--- src/rtl/if_fetch_unit.sv ---
// if_fetch_unit: instruction-fetch stage controller.
// Owns the PC, requests instructions from a variable-latency memory, and
// drives the producer side of the IF/ID pipeline register.
// Holds a fetched word while decode stalls.
// Injects a NOP bubble on a taken-branch redirect.
//
// Ports:
//   clk, rst             clock, asynchronous active-high reset
//   stall                IF/ID must not be written this cycle
//   branch_taken/target  redirect request and its PC
//   imem_req/addr        memory request, address = PC
//   imem_ready/rdata     memory response for the address of the same cycle
//   PR0_PC_plus1         PC+1 of the presented instruction (target on redirect)
//   PR0_instruction      instruction presented to IF/ID (0 = NOP bubble)
//   if_id_write_en       IF/ID write enable
`ifndef ADDRESS_LEN
`define ADDRESS_LEN 32
`endif
`ifndef INSTRUCTION_LEN
`define INSTRUCTION_LEN 32
`endif

module if_fetch_unit #(
  parameter int ADDR_W  = `ADDRESS_LEN,
  parameter int INSTR_W = `INSTRUCTION_LEN
) (
  input  logic               clk,
  input  logic               rst,
  input  logic               stall,
  input  logic               branch_taken,
  input  logic [ADDR_W-1:0]  branch_target,
  output logic               imem_req,
  output logic [ADDR_W-1:0]  imem_addr,
  input  logic               imem_ready,
  input  logic [INSTR_W-1:0] imem_rdata,
  output logic [ADDR_W-1:0]  PR0_PC_plus1,
  output logic [INSTR_W-1:0] PR0_instruction,
  output logic               if_id_write_en
);

  typedef enum logic {S_REQ, S_HOLD} state_t;

  state_t             state, state_nxt;
  logic [ADDR_W-1:0]  pc, pc_nxt, pc_inc;
  logic [INSTR_W-1:0] hold_instr, hold_nxt;

  // Wraps modulo 2^ADDR_W.
  assign pc_inc = pc + ADDR_W'(1);

  always_ff @(posedge clk or posedge rst) begin
    if (rst) begin
      state      <= S_REQ;
      pc         <= '0;
      hold_instr <= '0;
    end else begin
      state      <= state_nxt;
      pc         <= pc_nxt;
      hold_instr <= hold_nxt;
    end
  end

  always_comb begin
    state_nxt       = state;
    pc_nxt          = pc;
    hold_nxt        = hold_instr;
    imem_req        = (state == S_REQ);
    imem_addr       = pc;
    PR0_PC_plus1    = pc_inc;
    PR0_instruction = hold_instr;
    if_id_write_en  = 1'b0;

    if (branch_taken) begin
      // Redirect beats stall, held word and any same-cycle memory data.
      if_id_write_en  = 1'b1;
      PR0_instruction = '0;
      PR0_PC_plus1    = branch_target;
      pc_nxt          = branch_target;
      state_nxt       = S_REQ;
    end else begin
      case (state)
        S_REQ: begin
          PR0_instruction = imem_rdata;
          if (imem_ready && !stall) begin
            if_id_write_en = 1'b1;
            pc_nxt         = pc_inc;
          end else if (imem_ready) begin
            // Capture the word now; the memory need not hold it for us.
            hold_nxt  = imem_rdata;
            state_nxt = S_HOLD;
          end
        end
        S_HOLD: begin
          if (!stall) begin
            if_id_write_en = 1'b1;
            pc_nxt         = pc_inc;
            state_nxt      = S_REQ;
          end
        end
        default: state_nxt = S_REQ;
      endcase
    end

    // While reset is held, state sits at S_REQ/pc=0 and the stage simply
    // reflects whatever the memory returns for address 0.
    if (rst) begin
      imem_req        = 1'b1;
      imem_addr       = pc;
      PR0_PC_plus1    = pc_inc;
      PR0_instruction = imem_rdata;
      if_id_write_en  = imem_ready;
    end
  end

endmodule

--- config.mk ---
export PLATFORM = asap7
export DESIGN_NAME = if_fetch_unit
export DESIGN_NICKNAME = d
export VERILOG_FILES = /design/src/rtl/if_fetch_unit.sv
export SDC_FILE = /design/constraint.sdc
export NUM_CORES = 1
export LEC_CHECK = 0
export BUFFER_PORTS_ARGS = -buffer_cell BUFx2_ASAP7_75t_R
export CAP_MARGIN = 25
export CORE_ASPECT_RATIO = 2
export CORE_MARGIN = 1.2
export CORE_UTILIZATION = 45
export CORNER = BC
export DETAILED_ROUTE_END_ITERATION = 16
export PLACE_DENSITY = 0.72
export SLEW_MARGIN = 10
export SYNTH_ARGS = -nofsm -noshare
export SYNTH_HDL_FRONTEND = slang
export SYNTH_SLANG_ARGS = --single-unit
--- constraint.sdc ---
# times in ps, capacitances in fF
create_clock -name clk -period 510 [get_ports clk]
set_input_delay 25.5 -clock clk [delete_from_list [all_inputs] [get_ports clk]]
set_output_delay 25.5 -clock clk [all_outputs]
set_load 5 [all_outputs]
==> flow_metrics.py, run 1 <==
metrics = {
    "outcome": {
        "status": "finished clean",
    },
    "detailed_routing": {
        "via_per_inst": 6.76,
        "firstDrtPassIters": 3,
        "drtIter0Drc": 205,
        "drt-total-wl_um": 1850,
        "num_vias": 6202,
        "wl_per_cell_um": 2.02,
        "ant_nets": 0,
        "drc_errors": 0,
    },
    "clock_network": {
        "clockBufferDepth": 2,
        "cts_sinks": 65,
        "cts_buffers": 9,
        "cts_tree": "done",
        "clkTransAtPathRegs_ps": 17,
        "cts_resized": 0,
        "root_buffer": "BUFx4",
        "cts_setup_buffers": 0,
        "insertion_delay_ps": 48,
        "htreeDepth": 3,
        "hold_buffers": 48,
    },
    "global_route": {
        "grt_pass1_vias": 5913,
        "grt_max_degree": 68,
        "grt_pass1_wl_um": 2880,
        "grtUsageTotal": 0.0987,
        "overflow": 0,
    },
    "yosys": {
        "yosys_most_used_dff": "DFFASRHQNx1",
        "async_flop_share": 1.00,
        "yosysTopAreaCell": "DFFASRHQNx1",
        "ys_seq_area_frac": 0.351,
        "syn_area_um2": 70.1,
        "yosys.cell_types.count": 35,
        "synth_top_area_frac": 0.351,
        "ys_warn_count": 1,
        "syn_area_per_cell_um2": 0.132,
        "synthCells": 533,
        "ys_seq_elements": 65,
        "yosys-top-cells-area": "DFFASRHQNx1 (35%), NAND2x1 (8.7%), OA211x2 (6.7%)",
    },
    "layout": {
        "diodes": 0,
        "fin_nets": 854,
        "fillerInstances": 848,
        "ff_latch_area_um2": 24.6,
        "multi_input_area_um2": 40.1,
        "drive_gt1_frac": 0.489,
        "area_delta_synth_final_pct": 30.7,
    },
    "floorplan": {
        "die_h_um": 20.1,
        "ios": 167,
        "die_x_um": 11.2,
        "core_um2": 151,
        "die_area_um2": 225,
        "initial_core_util": 0.464,
        "rows": 64,
    },
    "placement": {
        "port_buffers": 166,
        "place_hpwl_um": 1350,
        "gp_congestion": 0.541,
    },
    "sta": {
        "setup_tns_ps": 0,
        "slew_headroom": 0.280,
        "period_minus_slack_ps": 377,
        "finalCritPeriodShare": 0.739,
        "skew_ps": 3.26,
        "rsz0062_at_grt": "no",
        "timing.hold.ws_ps": 1.22,
        "hold_viol": 0,
        "final_max_slew_viol_count": 0,
        "worstMarginPinSlew_ps": 230,
        "final-setup-viol-count": 0,
        "fmax_mhz": 2650,
    },
    "setup_path": {
        "cp_max_fo": 20,
        "critical_path_required_ps": 485,
        "crit_arrival_ps": 351,
        "r2r_start": "imem_addr[0]",
        "end_kind": "output port",
        "r2r-end": "imem_addr[20]",
        "rr_worst_depth": 5,
        "cp-start-kind": "flop",
        "worstSetupPathType": "reg -> out",
        "r2r_slack_ps": 209,
    },
    "hold_path": {
        "hold_path.class": "in -> reg",
        "hold-path-endpoint": "imem_addr[27]",
        "hold-path-cell-count": 3,
        "min_from": "branch_target[27]",
    },
    "power": {
        "power_density_nw_per_um2": 7180,
        "p_leak_nw": 47.3,
        "max-vdd-ir-drop_v": 0.00212,
    },
    "flow_run": {
        "max_cap_violations": 0,
    },
}
## state kept, by name (all words and copies together), names as in the netlist
name / count
hold_instr: 32
imem_addr: 32
state: 1
## critical path, stage by stage, from the launching register on
cell         delay, ps
DFFASRHQNx1         62
OR4x1               56
OR3x1               71
OR3x1               46
XNOR2x2             25
AO21x1              13
BUFx2               19
## how the worst max path moves through the flow
stage | start | depth (start not counted) | slack (ps) | to
final | imem_addr[0] | 6 | 133 | PR0_PC_plus1[28]
after global placement | imem_addr[0] | 6 | 193 | PR0_PC_plus1[21]
after CTS | imem_addr[0] | 6 | 137 | PR0_PC_plus1[21]
after detailed placement | imem_addr[0] | 6 | 190 | PR0_PC_plus1[21]
after global routing | imem_addr[0] | 6 | 126 | PR0_PC_plus1[28]
after floorplan | imem_addr[1] | 6 | 253 | PR0_PC_plus1[31]
## cell usage after synthesis, types with 5 or more instances
library cell and number:
NAND2x1 70, DFFASRHQNx1 65, AO21x1 48, BUFx2 45
OA211x2 40, INVx1 39, OA21x2 38, OR4x1 29
AND3x1 26, OR3x1 24, AND2x2 23, XNOR2x2 21
OAI21x1 12, NOR2x1 7, AO31x2 5, OR2x2 5
## layout by cell type (no fill, tap or decap), drive strengths merged, types with 4 or more instances in the layout
cell       Yosys  routed
TIEHI          1      65
OA222          4       4
AO31           5       5
OR2            5       5
NOR2           7       7
OR3           26      26
INV           39      39
NAND2         70      70
AO21          48      48
XNOR2         25      25
OR4           30      30
OA211         40      40
DFFASRHQN     65      65
AND2          23      23
BUF           48     240
OAI21         12      12
AND3          26      26
OA21          38      38
## through the flow
step	setup WS, ps	total power, mW	area, um^2	utilization	std cells
2_1_floorplan	253	0.418	72.9	-	597
3_3_place_gp	193	0.475	85.4	0.565	846
3_5_place_dp	190	0.477	85.4	0.565	846
4_1_cts	137	0.658	91.0	0.602	909
5_1_grt	126	0.676	91.6	0.606	917
6_report	133	0.658	91.6	0.606	917
## layer usage
layer  track usage  wire length, um  vias to the layer above
M4          0.0276              172                       96
M2           0.186              565                     3375
M1               -                -                     2310
M7               0                0                        -
M5          0.0374               87                        0
M3           0.224             1030                      421
M6               0                0                        0
## report_power, final
part           internal, mW  switching, mW  leakage (nW)
combinational         0.121          0.132          37.6
sequential            0.199         0.0320          7.85
clock                 0.106         0.0686          1.79
total                 0.425          0.233          47.3
## kinds of logic (layout without fill, tap and decap cells)
| group | Yosys count | count (layout) | share of synthesized area |
|---|---|---|---|
| XOR/XNOR | 26 | 26 | 0.0603 |
| buffers and inverters | 87 | 279 | 0.0774 |
| other | 1 | 65 | 0.000624 |
| flip-flops | 65 | 65 | 0.351 |
| AND/OR/NAND/NOR | 192 | 192 | 0.249 |
| AO/OA/AOI/OAI | 162 | 162 | 0.261 |
## area by class of cell
type,count,share of cell area
multi-input cells,380,0.437
flip-flops and latches,65,0.269
repair buffers,225,0.180
well taps,128,0.0407
tie cells,65,0.0310
clock buffers,15,0.0229
inverters,39,0.0188
Note: power is estimated with default switching activity, not from simulation.
==> run 2, diff against run 1 <==
- ABC_AREA: unset -> 1
- PLACE_DENSITY: 0.72 -> 0.74
- clock period: 510 -> 315 ps (I/O delays scaled with it)
==> run 2 against run 1 <==
  * Global-route usage is 0.37 points higher
  * Synthesized cell count is 5.8% higher
  * Register-to-register slack got worse by 110 ps
  * Highest routed layer unchanged
  * Clock skew is 1.2 ps lower
  * Total power is 76% higher
  * Non-clock buffer count increased by 79
  * Clock power increased by 45%
  * Worst setup slack got worse by 100 ps
==> flow_metrics.py, run 2 <==
metrics = {
    "yosys": {
        "synth_comb_area_leader": "compound AO/OA/AOI/OAI gates",
        "yosysTopAreaCell": "DFFASRHQNx1",
        "yosys.area_share.simple": 0.276,
        "yosys-top-cells-area": "DFFASRHQNx1 (33%), NAND2x1 (13%), NOR2x1 (9.5%)",
        "synth_common_cells": "NAND2x1 (113), NOR2x1 (81), DFFASRHQNx1 (65)",
        "synthXorXnorAreaFrac": 0.0412,
        "ys_seq_elements": 65,
        "synth.most_common_cell": "NAND2x1",
        "synthCells": 564,
        "ys_seq_area_frac": 0.332,
        "yosys.cell_types.count": 31,
        "ys_warn_count": 1,
        "synth_fa_ha_area_frac": 0,
        "synth_compound_area_frac": 0.283,
        "syn_area_per_cell_um2": 0.132,
        "syn_area_um2": 74.3,
        "synth_top_area_frac": 0.332,
        "yosys_most_used_dff": "DFFASRHQNx1",
        "async_flop_share": 1.00,
    },
    "sta": {
        "hold_viol": 0,
        "slew_headroom": 0.630,
        "finalCritPeriodShare": 0.894,
        "final_max_slew_viol_count": 0,
        "period_minus_slack_ps": 282,
        "skew_ps": 2.11,
        "setup_tns_ps": 0,
        "final-setup-viol-count": 0,
        "worstMarginPinSlew_ps": 118,
        "rsz0062_at_grt": "no",
        "fmax_mhz": 3550,
    },
    "detailed_routing": {
        "drc_errors": 0,
        "drt-total-wl_um": 1990,
        "num_vias": 6517,
        "via_per_inst": 6.24,
        "drtIter0Drc": 60,
        "wl_per_cell_um": 1.91,
        "firstDrtPassIters": 4,
        "ant_nets": 0,
    },
    "global_route": {
        "grtUsageTotal": 0.102,
        "m3_usage": 0.243,
        "grt_pass1_vias": 6614,
        "m2_usage": 0.167,
        "grt_max_degree": 42,
        "use_m4": 0.0338,
        "grt_busiest_layer": "M3",
        "overflow": 0,
        "grt_pass1_wl_um": 3150,
    },
    "floorplan": {
        "initial_core_util": 0.462,
        "ios": 167,
        "core_um2": 161,
        "die_x_um": 11.5,
        "die_h_um": 20.6,
        "die_area_um2": 236,
        "rows": 66,
    },
    "layout": {
        "final_common_cell": "BUFx2",
        "layout_common_cells": "BUFx2 (294), NAND2x1 (113), NOR2x1 (80), DFFASRHQNx1 (65), TIEHIx1 (65)",
        "fin_area_um2": 103,
        "drive_gt1_frac": 0.482,
        "diodes": 0,
        "fin_nets": 977,
        "area_delta_synth_final_pct": 38.1,
    },
    "clock_network": {
        "cts_sinks": 65,
        "cts_tree": "done",
        "root_buffer": "BUFx4",
        "htreeDepth": 3,
        "cts_setup_buffers": 0,
        "cts_buffers": 9,
        "insertion_delay_ps": 46,
        "clockBufferDepth": 2,
        "clkTransAtPathRegs_ps": 16,
    },
    "setup_path": {
        "worstSetupPathType": "reg -> out",
        "r2r_slack_ps": 102,
        "cp-start-kind": "flop",
        "r2r-end": "imem_addr[31]",
        "end_kind": "output port",
        "cp_slowest_cell": "DFFASRHQNx1",
        "crit_arrival_ps": 266,
        "slowest_delay_ps": 64,
        "r2r_start": "imem_addr[0]",
        "cp_max_fo": 6,
        "worstPathCellList": "NOR2x2, NAND2x2, NOR2x2, NAND2x2, NOR2x1, XOR2x2, AOI21x1, BUFx2",
        "critical_path_required_ps": 299,
        "rr_worst_depth": 8,
    },
    "flow_run": {
        "max_cap_violations": 0,
    },
    "power": {
        "max-vdd-ir-drop_v": 0.00288,
        "p_leak_nw": 52.2,
        "power_density_nw_per_um2": 11300,
    },
    "outcome": {
        "status": "finished clean",
    },
    "placement": {
        "postPlaceCellArea_um2": 91.5,
        "gp_congestion": 0.573,
        "port_buffers": 166,
        "place_hpwl_um": 1540,
    },
    "hold_path": {
        "hold_path.class": "in -> async",
    },
}
run 2: cell families after synthesis:
logic type	count (synthesis)
DFF	65
AOI/OAI and AO/OA	173
buffers and inverters	84
other	1
and+or+nand+nor	222
xor gates and xnor gates	19
run 2: layout make-up:
class                   instances  area [um^2]
fillers                       875         58.1
multi-input cells             414         44.7
flip-flops and latches         65         24.6
repair buffers                304         22.5
well taps                     132         3.85
tie cells                      65         2.84
inverters                      49         2.22
clock buffers                  15         1.82
clock inverters                 1       0.0729
run 2: metrics by stage:
| stage | total power, mW | worst slack (ps) | hold WS, ps | cells | util |
|---|---|---|---|---|---|
| detailed placement | 0.875 | 79.3 | 33.2 | 903 | 0.569 |
| global route | 1.19 | 22.9 | 1.57 | 1045 | 0.638 |
| floorplan | 0.763 | 69.9 | 17.8 | 628 | - |
| CTS | 1.16 | 33.5 | 0.117 | 1045 | 0.638 |
| global placement | 0.871 | 82.1 | 33.2 | 903 | 0.569 |
| finish | 1.16 | 33.3 | 1.45 | 1045 | 0.638 |
run 2: per-layer routing:
metal  part of all wire  up-vias  wire, um
M1                    -     2490         -
M2                 0.29     3505       569
M3                 0.57      399      1140
M4                0.083      123       165
M5                0.061        0       121
M6                    0        0         0
M7                    0        -         0
run 2: how the worst max path moves through the flow:
| stage | from | endpoint | slack, ps | depth (start not counted) |
|---|---|---|---|---|
| 5_1_grt | imem_addr[0] | PR0_PC_plus1[16] | 23 | 7 |
| 3_5_place_dp | branch_taken | if_id_write_en | 79 | 7 |
| 2_1_floorplan | rst | if_id_write_en | 70 | 3 |
| 6_report | imem_addr[0] | PR0_PC_plus1[18] | 33 | 8 |
| 4_1_cts | imem_addr[0] | PR0_PC_plus1[16] | 34 | 7 |
| 3_3_place_gp | branch_taken | if_id_write_en | 82 | 7 |
run 2: power by group:
part,leakage [nW],total (mW),switching (mW),internal (mW)
Combinational,42.7,0.514,0.294,0.221
Clock,1.51,0.253,0.112,0.141
Sequential,7.97,0.391,0.0580,0.333
Total,52.2,1.16,0.463,0.694
run 2: worst max-delay path: cells and delay by family (launching register included):
family          cells  cell delay (ps)
simple gates        5               93
buf+inv             1               21
flops               1               64
xor+xnor            1               28
compound gates      1                7
run 2: timing repair:
item                                    in CTS  in global routing
resized for setup                            0                  0
hold buffers                               126                  0
endpoints found under the setup margin       0                  0
endpoints found under the hold margin       62                  0
==> run 3, diff against run 2 <==
- ABC_AREA: 1 -> unset
- PLACE_DENSITY: 0.74 -> 0.75
- SETUP_SLACK_MARGIN: unset -> 40.0
==> run 3 against run 2 <==
  * Wire length increased by 3.5%
  * First-iteration DRC count increased to 3.6 times the previous value
  * Hold slack improved by 0.11 ps
  * Utilization increased by 3.2 points
  * Sequential share of layout area increased by 0.29 points
  * Total power decreased by 7.9%
  * Critical endpoint is now PR0_PC_plus1[28]
==> flow_metrics.py, run 3 (synthesized netlist as in run 1, its figures left out) <==
metrics = {
    "outcome": {
        "status": "finished clean",
    },
    "floorplan": {
        "die_h_um": 20.1,
        "die_area_um2": 225,
        "rows": 64,
        "die_x_um": 11.2,
        "core_um2": 151,
        "ios": 167,
        "initial_core_util": 0.464,
    },
    "setup_path": {
        "worst-path-stages": 7,
        "crit_family": "simple AND/OR/NAND/NOR gates",
        "slowest_delay_ps": 46,
        "cp_max_fo": 6,
        "cp_num_buf_inv": 2,
        "worstSetupPathType": "reg -> out",
        "end_kind": "output port",
        "r2r_slack_ps": 78,
        "worstPathCellList": "OR4x1, BUFx3, OR3x2, OR3x2, XNOR2x2, AO21x1, BUFx3",
        "critical_path_required_ps": 299,
        "cp-start-kind": "flop",
        "cp_slowest_cell": "DFFASRHQNx1",
        "rr_worst_depth": 7,
        "crit_arrival_ps": 270,
    },
    "layout": {
        "fin_nets": 963,
        "layout_common_cells": "BUFx2 (251), BUFx3 (73), NAND2x1 (70), DFFASRHQNx1 (65), TIEHIx1 (65)",
        "area_delta_synth_final_pct": 44.6,
        "diodes": 0,
        "multi_input_area_um2": 40.4,
        "final_common_cell": "BUFx2",
        "ff_latch_area_um2": 24.6,
        "drive_gt1_frac": 0.560,
        "instances_no_fill": 1027,
        "fillerInstances": 746,
    },
    "clock_network": {
        "insertion_delay_ps": 48,
        "cts_buffers": 9,
        "cts_tree": "done",
        "clockBufferDepth": 2,
        "root_buffer": "BUFx4",
        "cts_sinks": 65,
        "clkTransAtPathRegs_ps": 19,
        "htreeDepth": 3,
    },
    "detailed_routing": {
        "firstDrtPassIters": 4,
        "drtIter0Drc": 214,
        "wl_m2_um": 594,
        "wl_m4_um": 211,
        "num_vias": 6773,
        "drt-total-wl_um": 2060,
        "highest_layer": "M5",
        "ant_nets": 0,
        "wl_per_cell_um": 2.01,
        "via_per_inst": 6.59,
        "m3_length_um": 1120,
        "drc_errors": 0,
    },
    "sta": {
        "rsz0062_at_grt": "yes",
        "hold_viol": 0,
        "worstMarginPinSlew_ps": 138,
        "skew_ps": 3.25,
        "timing.hold.ws_ps": 1.56,
        "finalCritPeriodShare": 0.908,
        "fmax_mhz": 3500,
        "final_max_slew_viol_count": 0,
        "slew_headroom": 0.567,
        "setup_tns_ps": 0,
        "final-setup-viol-count": 0,
        "period_minus_slack_ps": 286,
    },
    "power": {
        "sequentialPowerShare": 0.338,
        "internal-power_mw": 0.653,
        "pwr-share-clk": 0.223,
        "p_leak_nw": 57.3,
        "p_switching_mw": 0.414,
        "swShare": 0.388,
        "max-vdd-ir-drop_v": 0.00302,
        "comb_power_share": 0.438,
        "power_density_nw_per_um2": 10500,
        "finalPower_mw": 1.07,
    },
    "placement": {
        "place_hpwl_um": 1430,
        "gp_congestion": 0.541,
        "place_inst": 859,
        "port_buffers": 166,
    },
    "global_route": {
        "overflow": 0,
        "grt_pass1_vias": 6592,
        "grtUsageTotal": 0.111,
        "grt_pass1_wl_um": 3260,
        "grt_max_degree": 65,
    },
    "hold_path": {
        "hold-path-cell-count": 4,
        "hold_path.class": "in -> reg",
    },
    "flow_run": {
        "max_cap_violations": 0,
    },
}
-- run 3: cell types whose count changed in the layout (fill, tap and decap cells not counted), moves of 21 or more --
cell     before  now
AND3x1        1   26
AO21x1        7   47
AOI21x1      48    1
BUFx2       294  251
BUFx3        10   73
NAND2x1     113   70
NOR2x1       80    4
OAI22x1      23    1
OR3x1         0   21
OR4x1         0   27
XNOR2x2       0   21
-- run 3: tightest hold or removal path: stages --
cell	delay (ps)
BUFx2	10
BUFx2	12
AND2x2	13
AO21x1	12
-- run 3: power by group through the flow --
| stage | sequential [mW] | combinational [mW] | clock, mW |
|---|---|---|---|
| after floorplan | 0.367 | 0.310 | 0 |
| after global placement | 0.373 | 0.400 | 0 |
| after detailed placement | 0.375 | 0.402 | 0 |
| after CTS | 0.361 | 0.455 | 0.240 |
| after global routing | 0.364 | 0.484 | 0.249 |
| final | 0.361 | 0.467 | 0.238 |
-- run 3: path summary, 6_finish.rpt --
kind                               endpoint              start
setup / recovery           PR0_PC_plus1[28]       imem_addr[3]
min in group asynchronous             state                rst
setup reg to reg              imem_addr[25]      imem_addr[14]
hold reg to reg              hold_instr[30]     hold_instr[30]
max in group asynchronous     imem_addr[28]                rst
hold / removal                imem_addr[26]  branch_target[26]
-- run 3: per-stage QoR --
step / setup slack, ps / instance area (um^2) / util
global route: 22.4 / 101 / 0.670
CTS: 26.0 / 99.3 / 0.657
finish: 28.9 / 101 / 0.670
global placement: 56.5 / 86.6 / 0.573
floorplan: 68.0 / 72.9 / -
detailed placement: 53.0 / 86.6 / 0.573
-- run 3: area by class of cell --
cell class | count | area share
well taps | 128 | 0.0368
repair buffers | 333 | 0.258
clock buffers | 10 | 0.0114
tie cells | 65 | 0.0281
clock inverters | 6 | 0.00777
inverters | 39 | 0.0170
multi-input cells | 381 | 0.398
flip-flops and latches | 65 | 0.243
-- run 3: metal layers --
layer	track usage	vias to the layer above
M6	0	0
M1	-	2532
M3	0.248	523
M4	0.0319	126
M2	0.205	3592
M5	0.0497	0
M7	0	-
-- run 3: repair_timing --
item / in CTS / in global routing
setup endpoints to repair: 26 / 27
pin swaps: 12 / 25
setup buffers: 25 / 16
gates cloned: 1 / 0
gates resized for setup: 25 / 22
hold buffers: 109 / 1
endpoints found under the hold margin: 63 / 1
